<file path="config.mk">
export PLATFORM = ihp-sg13g2
export DESIGN_NAME = lsu_ctrl
export DESIGN_NICKNAME = d
export VERILOG_FILES = /design/src/rtl/lsu_ctrl.sv
export SDC_FILE = /design/constraint.sdc
export NUM_CORES = 1
export LEC_CHECK = 0
export BUFFER_PORTS_ARGS = -buffer_cell sg13g2_buf_1
export CAP_MARGIN = 20
export CORE_ASPECT_RATIO = 0.8
export CORE_UTILIZATION = 40
export CTS_BUF_LIST = sg13g2_buf_16
export DETAILED_ROUTE_END_ITERATION = 6
export PLACE_DENSITY = 0.66
export SYNTH_ARGS = -nofsm -noshare
export SYNTH_HDL_FRONTEND = slang
export SYNTH_SLANG_ARGS = --single-unit
export TNS_END_PERCENT = 50
</file>
<file path="constraint.sdc">
create_clock -name clk -period 1.7 [get_ports clk]
set_input_delay 0.17 -clock clk [delete_from_list [all_inputs] [get_ports clk]]
set_output_delay 0.17 -clock clk [all_outputs]
set_load 0.03 [all_outputs]
</file>
<file path="src/rtl/lsu_ctrl.sv">
// lsu_ctrl: load/store unit between the core memory stage and a word-addressed
// data memory (asynchronous read, write on the rising edge while mem_write=1).
// Byte-addressed RV32I loads and stores are converted to word accesses. Loads
// are lane-selected and sign/zero-extended. SB/SH use read-modify-write.
// Misaligned, out-of-range and illegal requests return resp_err without
// touching memory.
//
// Ports:
//   clk, rst_n             clock (rising edge), asynchronous active-low reset
//   req_valid/req_ready    request handshake; ready only while idle
//   req_we                 1 = store, 0 = load
//   req_funct3             RV32I funct3 (LB/LH/LW/LBU/LHU, SB/SH/SW)
//   req_addr, req_wdata    byte address, right-aligned store data
//   resp_valid             one-cycle completion pulse
//   resp_rdata, resp_err   extended load data / error flag, held until next response
//   mem_address            word index {2'b0, addr[31:2]}
//   mem_write, mem_wdata   memory write strobe and data
//   mem_rdata              combinational memory read data
module lsu_ctrl #(
  parameter int DMEM_DEPTH = 64
) (
  input  logic        clk,
  input  logic        rst_n,
  input  logic        req_valid,
  output logic        req_ready,
  input  logic        req_we,
  input  logic [2:0]  req_funct3,
  input  logic [31:0] req_addr,
  input  logic [31:0] req_wdata,
  output logic        resp_valid,
  output logic [31:0] resp_rdata,
  output logic        resp_err,
  output logic [31:0] mem_address,
  output logic        mem_write,
  output logic [31:0] mem_wdata,
  input  logic [31:0] mem_rdata
);

  typedef enum logic [1:0] {IDLE, READ, WRITE, RESP} state_t;

  localparam logic [29:0] DEPTH_W = 30'(DMEM_DEPTH);

  state_t      state, state_nxt;
  logic        accept;
  logic        req_err;

  // Request fields captured at accept
  logic        we_p0;
  logic [2:0]  funct3_p0;
  logic [1:0]  lane_p0;
  logic        err_p0;

  function automatic logic access_err(input logic        we,
                                      input logic [2:0]  f3,
                                      input logic [31:0] addr);
    logic illegal;
    logic misaligned;
    logic out_of_range;
    illegal      = (f3 == 3'b011) || (f3 == 3'b110) || (f3 == 3'b111) || (we && f3[2]);
    misaligned   = ((f3[1:0] == 2'b01) && addr[0]) ||
                   ((f3[1:0] == 2'b10) && (addr[1:0] != 2'b00));
    out_of_range = (addr[31:2] >= DEPTH_W);
    return illegal || misaligned || out_of_range;
  endfunction

  // Lane select plus extension; f3[2] selects zero-extension (LBU/LHU).
  function automatic logic [31:0] load_extend(input logic [31:0] word,
                                              input logic [2:0]  f3,
                                              input logic [1:0]  lane);
    logic signed [7:0]  b;
    logic signed [15:0] h;
    logic [31:0]        r;
    case (lane)
      2'd0:    b = word[7:0];
      2'd1:    b = word[15:8];
      2'd2:    b = word[23:16];
      default: b = word[31:24];
    endcase
    h = lane[1] ? word[31:16] : word[15:0];
    case (f3[1:0])
      2'b00:   r = f3[2] ? {24'b0, b} : 32'(b);
      2'b01:   r = f3[2] ? {16'b0, h} : 32'(h);
      default: r = word;
    endcase
    return r;
  endfunction

  // Insert the store byte/halfword into the word read back from memory.
  function automatic logic [31:0] store_merge(input logic [31:0] word,
                                              input logic [31:0] wdata,
                                              input logic [1:0]  size,
                                              input logic [1:0]  lane);
    logic [31:0] r;
    r = word;
    if (size == 2'b00) begin
      case (lane)
        2'd0:    r[7:0]   = wdata[7:0];
        2'd1:    r[15:8]  = wdata[7:0];
        2'd2:    r[23:16] = wdata[7:0];
        default: r[31:24] = wdata[7:0];
      endcase
    end else if (lane[1]) begin
      r[31:16] = wdata[15:0];
    end else begin
      r[15:0] = wdata[15:0];
    end
    return r;
  endfunction

  assign req_ready  = (state == IDLE);
  assign resp_valid = (state == RESP);
  assign mem_write  = (state == WRITE);
  assign accept     = req_valid && req_ready;
  assign req_err    = access_err(req_we, req_funct3, req_addr);

  always_ff @(posedge clk or negedge rst_n) begin
    if (!rst_n) state <= IDLE;
    else        state <= state_nxt;
  end

  // Errored requests spend one dead cycle in READ so that every non-RMW
  // response lands at the same latency; nothing is sampled or written there.
  always_comb begin
    state_nxt = state;
    case (state)
      IDLE: begin
        if (accept) begin
          if (!req_err && req_we && (req_funct3 == 3'b010)) state_nxt = WRITE;
          else                                             state_nxt = READ;
        end
      end
      READ: begin
        if (err_p0 || !we_p0) state_nxt = RESP;
        else                  state_nxt = WRITE;
      end
      WRITE:   state_nxt = RESP;
      default: state_nxt = IDLE;
    endcase
  end

  always_ff @(posedge clk or negedge rst_n) begin
    if (!rst_n) begin
      we_p0       <= 1'b0;
      funct3_p0   <= 3'b000;
      lane_p0     <= 2'b00;
      err_p0      <= 1'b0;
      mem_address <= '0;
      mem_wdata   <= '0;
      resp_rdata  <= '0;
      resp_err    <= 1'b0;
    end else begin
      // Stage 0: capture request; mem_wdata doubles as the captured store data
      if (accept) begin
        we_p0       <= req_we;
        funct3_p0   <= req_funct3;
        lane_p0     <= req_addr[1:0];
        err_p0      <= req_err;
        mem_address <= {2'b00, req_addr[31:2]};
        mem_wdata   <= req_wdata;
      end
      // Stage 1: read-modify-write merge for SB/SH
      if ((state == READ) && we_p0 && !err_p0) begin
        mem_wdata <= store_merge(mem_rdata, mem_wdata, funct3_p0[1:0], lane_p0);
      end
      // Stage 2: response registers update only when a response is produced
      if (state_nxt == RESP) begin
        resp_err   <= err_p0;
        resp_rdata <= ((state == READ) && !we_p0 && !err_p0)
                      ? load_extend(mem_rdata, funct3_p0, lane_p0) : '0;
      end
    end
  end

endmodule

</file>
==> impl_results.md, run 1 <==
- Final hold viol count: 0
- DRT Pass-1 Iters: 4
- First-pass GRT wire length: 37800 um
- Critical path's top delay family: buffers and inverters
- Post-route clock period utilization: approximately 80%
- Total negative slack: 0 ns
- Area contributors post-synth: dfrbpq_1 52%, mux2_1 20%, a22oi_1 3.4%, nand2_1 3.2%, o21ai_1 3.1%
- Fmax achieved: roughly 760 MHz
- CTS Root Cell: buf_16
- Die Width: approximately 210 um
- PwrDens: slightly below 1000 mW/mm^2
- Max-fanout violation count: 1
- Largest net degree at the start of global routing: 17
- CP Data Arrival Time: 1.42 ns
- Least-Margin Pin Slew: approximately 0.44 ns
- Post-CTS Hold Fix Bufs: 0
- GRT busiest layer: Metal2
- Max-slew headroom: 82.4%
- Setup WS post-layout: 0.379 ns
- Status: finished with violations
- Via Count: between 4000 and 5000
- Worst skew pair latency: between 0.2 and 0.25 ns
- HP Class: in -> reg
- Clk slew on worst S/H paths: around 0.030 ns
- Crit-path max FO: 8
- Setup CP Type: reg -> reg
- Tapcell Cnt: 0
- Count leader, synth: mux2_1
- GRT overflow: 0
- Placed cell areas: ~0.011 mm^2
- Worst path slowest cell: dfrbpq_1
- Die area: 0.0368 mm^2
- Avg Cell Area, Syn: ~20 um^2
- Tot Pwr: approximately 12 mW
- Cell Area, Synth: approximately 0.0098 mm^2
- Final setup vio count: 0
- Crit path launch type: flip-flop
- Initial DRC count: 305
- Deepest clock path buffer count: 2
- Register area share after synthesis: between 50% and 60%
- Metal3 Track Usage GR: roughly 16%
- CTS sink cnt: 104
- Initial Utilization: 41.3%
- Drt drc: 0
- Antenna diodes: 0
- H-tree levels: 4
- Synth top cells by count: 108 x mux2_1, 104 x dfrbpq_1, 43 x nand2_1
- Worst vdd ir: around 0.011 V
- Flops & latches, synth: roughly 100
- Synth top area share: 51.9%
- PostCTS Resize Cnt: 0
- Routability-driven placement congestion ratio: approximately 0.57
- Final WL: roughly 26000 um
- CP max stage delay: between 0.2 and 0.25 ns
- Initial antenna violation count: 0
- Post-Route Skew: 0.00654 ns
- Slew Limit Fails: 0
- Req. time, crit path: ~1.8 ns
- Distinct cells, synth: 30
- Vias/cell: 6.25
- Area grow syn2layout: 22.6%
- Static leakage: slightly above 800 nW
- Util after Layout: between 50% and 60%
- GRT Metal2 Usage: 21.5%
- Post CTS Setup Buffer Count: 0
- CP Cell Sequence: nand2b_1 -> nor2_1 -> buf_2 -> buf_1 -> mux2_1 -> mux2_1
- Crit. End Element: flip-flop
- Number of I/O pins: 203
- Final min period: ~1.3 ns
- Post-place setup slack: 0.403 ns
- Failing checks: max-fanout violations
- Port bufs: 200
- Row count: 36
- Core area: 0.0238 mm^2
- Vias in the first global route: 4892
- Post-synth top area cell: dfrbpq_1
- Main synth FF type: dfrbpq_1
- Post-Synthesis Cells: between 400 and 500
- HPWL Detailed: 21500 um
- Nets: approximately 830
- Post-route cell area: around 0.012 mm^2
- RSZ-0062 raised after global routing: false
- Total GRT Usage: 9.33%
- Post-DR wirelength/cell: about 35 um
- Inserted Clock Buffers: 17
- Metal4 Use GR: 0%
- Synth warn: 1
- ANT nets after route: 0
- Fraction of layout cells with a size suffix above 1: 4.90%
- Die height: 175 um
- CTS tree: built
- Bufs and invs on worst path: 2
- Fill count: ~1300
- Most Frequent Cell on Critical Path: mux2_1
- MaxCap Viol Count: 0
==> area by class of cell <==
class | count | area (um^2) | share of cell area (%)
repair buffers | 257 | 1900 | 15.8
clock inverters | 8 | 43.5 | 0.362
inverters | 4 | 21.8 | 0.181
multi-input cells | 342 | 4180 | 34.8
clock buffers | 17 | 771 | 6.41
flip-flops and latches | 104 | 5090 | 42.4
tie cells | 2 | 14.5 | 0.121
==> worst register-to-register path, stage delays in order (launching register included) <==
cell and delay (ns):
dfrbpq_1 0.23, nand2b_1 0.13, nor2_1 0.11, buf_2 0.17
buf_1 0.23, mux2_1 0.22, mux2_1 0.12
==> logic make-up after synthesis <==
group,after synthesis,share of synthesized area (%)
simple gates,129,11.1
mux,108,20.0
compound gates,105,11.5
flops,104,51.9
buf+inv,44,5.38
other cells,1,0.0740
==> report_power, final <==
part           switching, mW  internal, mW
combinational           2.61          1.66
sequential             0.499          4.89
clock                  0.721          1.46
==> state kept, by name, indices dropped and copies added (netlist names) <==
name / count
mem_wdata: 32
resp_rdata: 32
mem_address: 30
funct3_p0: 3
lane_p0: 2
state: 2
err_p0: 1
resp_err: 1
we_p0: 1
==> cell usage in the layout, fill, tap and decap left out, types with 4 or more instances in the layout <==
cell type,count
a21o_1,16
a21oi_1,12
mux2_1,108
inv_1,12
nand2b_1,7
nor2_1,33
nor4_1,6
nor2_2,5
buf_2,6
o21ai_1,34
nor2b_1,13
a221oi_1,10
a22oi_1,31
dfrbpq_1,104
and2_1,4
nand2_1,43
buf_16,17
buf_1,249
==> final timing paths <==
kind,startpoint,end,slack [ns],cells after the start
max,state[1],mem_wdata[4],0.38,6
min,req_addr[3],mem_address[1],0.14,2
max reg2reg,state[1],mem_wdata[4],0.38,6
min reg2reg,resp_rdata[15],resp_rdata[15],0.29,2
max in group asynchronous,rst_n,mem_wdata[8],0.86,3
min in group asynchronous,rst_n,resp_rdata[27],0.37,1
==> layer usage <==
metal	part of all wire, %	wire [um]
Metal5	0	0
Metal4	2.5	647
Metal3	49	12600
Metal2	48	12400
==> stage by stage <==
stage / instances / hold WS, ns
global placement: 709 / 0.278
CTS: 734 / 0.115
finish: 734 / 0.145
floorplan: 492 / 0.266
detailed placement: 709 / 0.289
global route: 734 / 0.116
Power figures use the tool's default switching activity.
==> run 2: changes to the inputs <==
Settings changed: PLACE_DENSITY 0.66 to 0.68.
Clock period 1.7 ns to 1.2 ns, I/O delays scaled along.
==> run 2 against run 1 <==
  * The flow still finishes with violations (max-fanout violations)
  * Sequential power grew 42%
  * Combinational power grew 56%
  * Clock skew grew 0.0087 ns
  * Setup slack lost 0.37 ns
  * Largest cell class unchanged
==> impl_results.md, run 2 (synthesis gave the netlist of run 1 again) <==
- Worst vdd ir: between 0.015 and 0.02 V
- Max-slew headroom: 86.5%
- Post-DR wirelength/cell: 34.0 um
- Metal3 routed WL: roughly 13000 um
- Die height: between 150 and 200 um
- GRT overflow: 0
- Crit-path max FO: 8
- Drt drc: 0
- Largest net degree at the start of global routing: 17
- Initial antenna violation count: 0
- Setup CP Type: reg -> reg
- Initial DRC count: 270
- Worst skew pair latency: 0.22 ns
- Final hold viol count: 0
- Post-Route Skew: 0.0153 ns
- HPWL Detailed: around 22000 um
- Deepest clock path buffer count: 2
- Fraction of layout cells with a size suffix above 1: between 10% and 20%
- Static leakage: 781 nW
- Die area: between 0.03 and 0.04 mm^2
- Tapcell Cnt: 0
- Row count: 36
- Clk slew on worst S/H paths: about 0.030 ns
- CTS Root Cell: buf_16
- Sw Pwr: 5.60 mW
- Clock share of power: about 18%
- Post-route Metal2 wirelength: between 10000 and 15000 um
- Crit. End Element: flip-flop
- Status: finished with violations
- MaxCap Viol Count: 0
- Vias in the first global route: approximately 5100
- Cells on worst reg2reg path: 6
- CTS tree: built
- First-pass GRT wire length: approximately 38000 um
- PwrDens: 1360 mW/mm^2
- Combinational group share of total power: a little under two fifths
- Antenna diodes: 0
- Total negative slack: 0 ns
- Routability-driven placement congestion ratio: between 0.5 and 0.6
- Via Count: 4819
- ANT nets after route: 0
- Req. time, crit path: ~1.3 ns
- Slew Limit Fails: 0
- Area grow syn2layout: 30.6%
- Inserted Clock Buffers: 17
- Crit path launch type: flip-flop
- Nets: just under 900
- Flop pwr share: a little over two fifths
- DRT Pass-1 Iters: 4
- Setup WS post-layout: roughly 0.0071 ns
- Hold path cells: 2
- Leading cell types in the layout, fill and taps excluded: 261 x buf_1, 108 x mux2_1, 101 x dfrbpq_1
- HP Class: in -> reg
- Failing checks: max-fanout violations
- Final min period: ~1.2 ns
- Max-fanout violation count: 1
- Final WL: 26700 um
- Total GRT Usage: under 10%
- Pint: around 12 mW
- H-tree levels: 4
- Die Width: ~210 um
- Worst hold margin: ~0.093 ns
- Fill count: about 1300
- Register area: around 0.005 mm^2
- Vias/cell: between 6 and 7
- Number of I/O pins: approximately 200
- Least-Margin Pin Slew: ~0.34 ns
- Commonest non-fill, non-tap cell in the layout: buf_1
- RSZ-0062 raised after global routing: true
- Sw frac: 32.1%
- Post-place setup slack: around 0.00040 ns
- Initial Utilization: between 40% and 50%
- Final setup vio count: 0
- Core area: 0.0238 mm^2
- DR WL Metal4: about 630 um
- Top flop regs: mem_wdata: 32 flops, resp_rdata: 32 flops, mem_address: 30 flops
- Port bufs: 200
- Footprint of the multi-input gates: around 0.0042 mm^2
- CTS sink cnt: between 100 and 150
- Fmax achieved: roughly 840 MHz
- CP Data Arrival Time: 1.27 ns
- Post-route clock period utilization: 99.4%
run 2: changes by cell type in the layout (fill, tap and decap cells not counted), sizes merged:
cell | previous run | this run
dlygate4sd3 | 0 | 10
buf | 274 | 317
run 2: area by class of cell:
| class | count | share of cell area (%) |
|---|---|---|
| Clock buffer | 17 | 6.02 |
| Clock inverter | 8 | 0.340 |
| Inverter | 4 | 0.170 |
| Multi-Input combinational cell | 342 | 33.0 |
| Sequential cell | 104 | 39.8 |
| Tie cell | 2 | 0.113 |
| Timing Repair Buffer | 310 | 20.5 |
run 2: what timing repair did:
| action | 4_1_cts | 5_1_grt |
|---|---|---|
| setup buffers | 0 | 27 |
| endpoints found under the hold margin | 0 | 10 |
| hold buffers | 0 | 10 |
| resized for setup | 0 | 38 |
| endpoints found under the setup margin | 0 | 70 |
run 2: through the flow:
step / power [mW] / instance area, um^2 / instances / util [%]
6_report: 17.4 / 12800 / 787 / 53.9
5_1_grt: 18.2 / 12800 / 787 / 53.9
4_1_cts: 17.0 / 12300 / 750 / 51.5
3_5_place_dp: 13.9 / 11400 / 725 / 48.1
3_3_place_gp: 13.7 / 11400 / 725 / 48.1
2_1_floorplan: 12.0 / 9820 / 492 / -
run 2: worst paths after layout:
path | end | slack [ns] | start
min in group asynchronous | mem_address[24] | 0.33 | rst_n
max in group asynchronous | resp_rdata[24] | 0.45 | rst_n
worst min register to register | resp_rdata[9] | 0.29 | resp_rdata[9]
worst max register to register | resp_rdata[4] | 0.007 | funct3_p0[1]
worst max-delay path | resp_rdata[4] | 0.007 | funct3_p0[1]
worst min-delay path | mem_address[3] | 0.09 | req_addr[5]
run 2: layer usage:
metal	vias to the layer above	share of wire (%)	GRT usage (%)
Metal4	4	2.3	0.170
Metal3	102	48	16.6
Metal1	2419	-	-
Metal5	-	0.17	0
Metal2	2294	49	21.3
run 2: critical path, stage by stage (launching register included):
cell and delay [ns]:
dfrbpq_1 0.22, nor2_2 0.15, nand2_1 0.15, buf_2 0.17
nor2_2 0.14, a22oi_1 0.12, o21ai_1 0.11
run 2: power groups by stage:
stage	sequential (mW)	clock (mW)	combinational (mW)
6_report	7.68	3.09	6.67
5_1_grt	7.81	3.28	7.14
4_1_cts	7.65	3.13	6.23
3_5_place_dp	7.69	0	6.18
3_3_place_gp	7.63	0	6.11
2_1_floorplan	8.79	0	3.25
==> run 3: changes to the inputs <==
Settings changed: ABC_AREA from default to 1.
==> run 3 against run 2 <==
  * The flow still finishes with violations (max-fanout violations)
  * Synthesized cell count is 45% higher
  * First-iteration DRC count grew 22%
  * Via count increased by 16%
  * Final area up 2.0%
  * Flip-flop and latch count stayed put
  * Combinational power is 26% lower
  * Worst hold slack lost 0.0025 ns
  * Largest cell class unchanged
  * Largest power group unchanged
==> impl_results.md, run 3 <==
- Hold wc startpoint: req_addr[2]
- Die height: 178 um
- Max-slew headroom: slightly below 90%
- ANT nets after route: 0
- Register area share after synthesis: 49.6%
- MaxCap Viol Count: 0
- HPWL Detailed: roughly 23000 um
- CTS tree: built
- Total GRT Usage: a little under a tenth
- Post-route clock period utilization: a little over nine tenths
- Most Frequent Cell on Critical Path: nand2_1
- GRT overflow: 0
- Final setup vio count: 0
- Fraction of layout cells with a size suffix above 1: 8.94%
- Routability-driven placement congestion ratio: 0.564
- PwrDens: 1140 mW/mm^2
- Crit path launch type: flip-flop
- Avg Cell Area, Syn: 14.4 um^2
- CP Cell Sequence: nor2_2 -> nand2_2 -> buf_2 -> nand2_1 -> nand3_1 -> nand2_1 -> nand2_1 -> o21ai_1
- Fin cells: roughly 1000
- Via Count: roughly 5600
- Synth warn: 1
- Inserted Clock Buffers: 17
- Clk slew on worst S/H paths: 0.03 ns
- DRT Pass-1 Iters: 4
- Post-Synthesis Cells: just over 700
- Main synth FF type: dfrbpq_1
- Die Width: about 210 um
- Worst skew pair latency: about 0.23 ns
- Synth top area share: between 40 and 50%
- Largest net degree at the start of global routing: 17
- Nets: 1093
- CP Data Arrival Time: about 1.2 ns
- Post-Route Skew: just over 0.02 ns
- Leading cell types in the layout, fill and taps excluded: 257 x buf_1, 233 x nand2_1, 100 x dfrbpq_1
- Req. time, crit path: about 1.3 ns
- Flops & latches, synth: around 100
- Count leader, synth: nand2_1
- CTS sink cnt: 104
- Final hold viol count: 0
- Post-DR wirelength/cell: 27.4 um
- Worst path slowest cell: dfrbpq_1
- Distinct cells, synth: 27
- Vias in the first global route: roughly 5700
- Static leakage: 812 nW
- Initial Utilization: 41.1%
- Bufs and invs on worst path: 1
- Register area: about 0.0051 mm^2
- Top flop regs: mem_wdata: 32 flops, resp_rdata: 32 flops, mem_address: 30 flops
- Tapcell Cnt: 0
- Row count: 37
- Footprint of the multi-input gates: roughly 0.0044 mm^2
- Failing checks: max-fanout violations
- CP startpoint: funct3_p0[1]
- CTS Root Cell: buf_16
- Die area: ~0.038 mm^2
- Drt drc: 0
- H-tree levels: 4
- Vias/cell: around 5.6
- Final WL: approximately 27000 um
- Crit-path max FO: 8
- Antenna diodes: 0
- Initial DRC count: about 330
- Initial antenna violation count: 0
- Cell Area, Synth: around 0.010 mm^2
- Critical path's top delay family: simple AND/OR/NAND/NOR gates
- Fmax achieved: between 800 and 900 MHz
- Reg2Reg Launch Point: funct3_p0[1]
- Area grow syn2layout: 27.3%
- HP Class: in -> reg
- Area contributors post-synth: dfrbpq_1 50%, nand2_1 17%, mux2_1 5.3%, o21ai_1 5.1%, nand3_1 4.7%
- Post-synth top area cell: dfrbpq_1
- Port bufs: 200
- Number of I/O pins: about 200
- Placed insts: between 900 and 1000
- CP max stage delay: around 0.22 ns
- Slew Limit Fails: 0
- Fill count: about 1500
- Synth top cells by count: 236 x nand2_1, 104 x dfrbpq_1, 61 x inv_1
- Final min period: approximately 1.1 ns
- Status: finished with violations
- Least-Margin Pin Slew: between 0.2 and 0.3 ns
- Crit. End Element: flip-flop
- Post-CTS Hold Fix Bufs: 0
- Setup CP Type: reg -> reg
- Post-place setup slack: -0.0618 ns
- Setup WS post-layout: 0.0549 ns
- First-pass GRT wire length: 40100 um
- Deepest clock path buffer count: 2
- Worst vdd ir: between 0.03 and 0.04 V
- Commonest non-fill, non-tap cell in the layout: buf_1
- Core area: about 0.025 mm^2
- Max-fanout violation count: 1
-- run 3: cell types whose count changed after synthesis, sizes merged, moves of 12 or more --
| cell | before | now |
|---|---|---|
| nand3 | 2 | 53 |
| a21o | 16 | 0 |
| mux2 | 108 | 30 |
| inv | 4 | 68 |
| nand2 | 45 | 240 |
| nor2b | 15 | 2 |
| nand2b | 7 | 19 |
| o21ai | 34 | 58 |
-- run 3: cell type report --
| type | instances | share of cell area [%] |
|---|---|---|
| multi-input cells | 499 | 33.9 |
| clock inverters | 8 | 0.333 |
| repair buffers | 298 | 17.8 |
| clock buffers | 17 | 5.90 |
| inverters | 68 | 2.97 |
| tie cells | 2 | 0.111 |
| flip-flops and latches | 104 | 39.0 |
-- run 3: repair_timing --
action,4_1_cts,5_1_grt
endpoints found under the setup margin,8,57
hold endpoints to repair,0,0
setup buffers,1,7
gates resized for setup,0,24
pin swaps,1,6
-- run 3: metrics by stage --
stage / total power, mW / utilization, % / TNS [ns] / cell area, um^2 / hold slack (ns)
2_1_floorplan: 10.1 / - / 0 / 10300 / 0.217
3_3_place_gp: 11.6 / 48.5 / 0 / 12100 / 0.283
6_report: 14.8 / 52.3 / 0 / 13100 / 0.0903
5_1_grt: 15.6 / 52.3 / -0.0148 / 13100 / 0.0685
4_1_cts: 14.8 / 51.9 / 0 / 13000 / 0.0743
3_5_place_dp: 11.7 / 48.6 / -0.388 / 12100 / 0.284
-- run 3: path summary, 6_finish.rpt --
path                       cells past startpoint         endpoint  slack [ns]
min in group asynchronous                      2    mem_wdata[14]        0.36
max                                            8    mem_wdata[10]        0.05
max reg2reg                                    8    mem_wdata[10]        0.05
min                                            2   mem_address[0]        0.09
max in group asynchronous                      3  mem_address[22]        0.52
min reg2reg                                    2   resp_rdata[26]        0.29
-- run 3: where the power goes --
| part | switching, mW | internal [mW] |
|---|---|---|
| sequential | 0.494 | 6.30 |
| clock | 1.02 | 2.06 |
| combinational | 3.26 | 1.70 |
-- run 3: cell families after synthesis --
family,synth area share [%]
AO/OA/AOI/OAI,9.84
flip-flops,49.6
AND/OR/NAND/NOR,27.8
multiplexers,5.30
buffers and inverters,7.41
other,0.0707
-- run 3: metal layers --
metal	vias up	track usage, %	wire length, um
Metal2	2531	22.0	13200
Metal4	2	0.105	784
Metal3	140	16.6	13200
Metal1	2938	-	-
Metal5	-	0	46
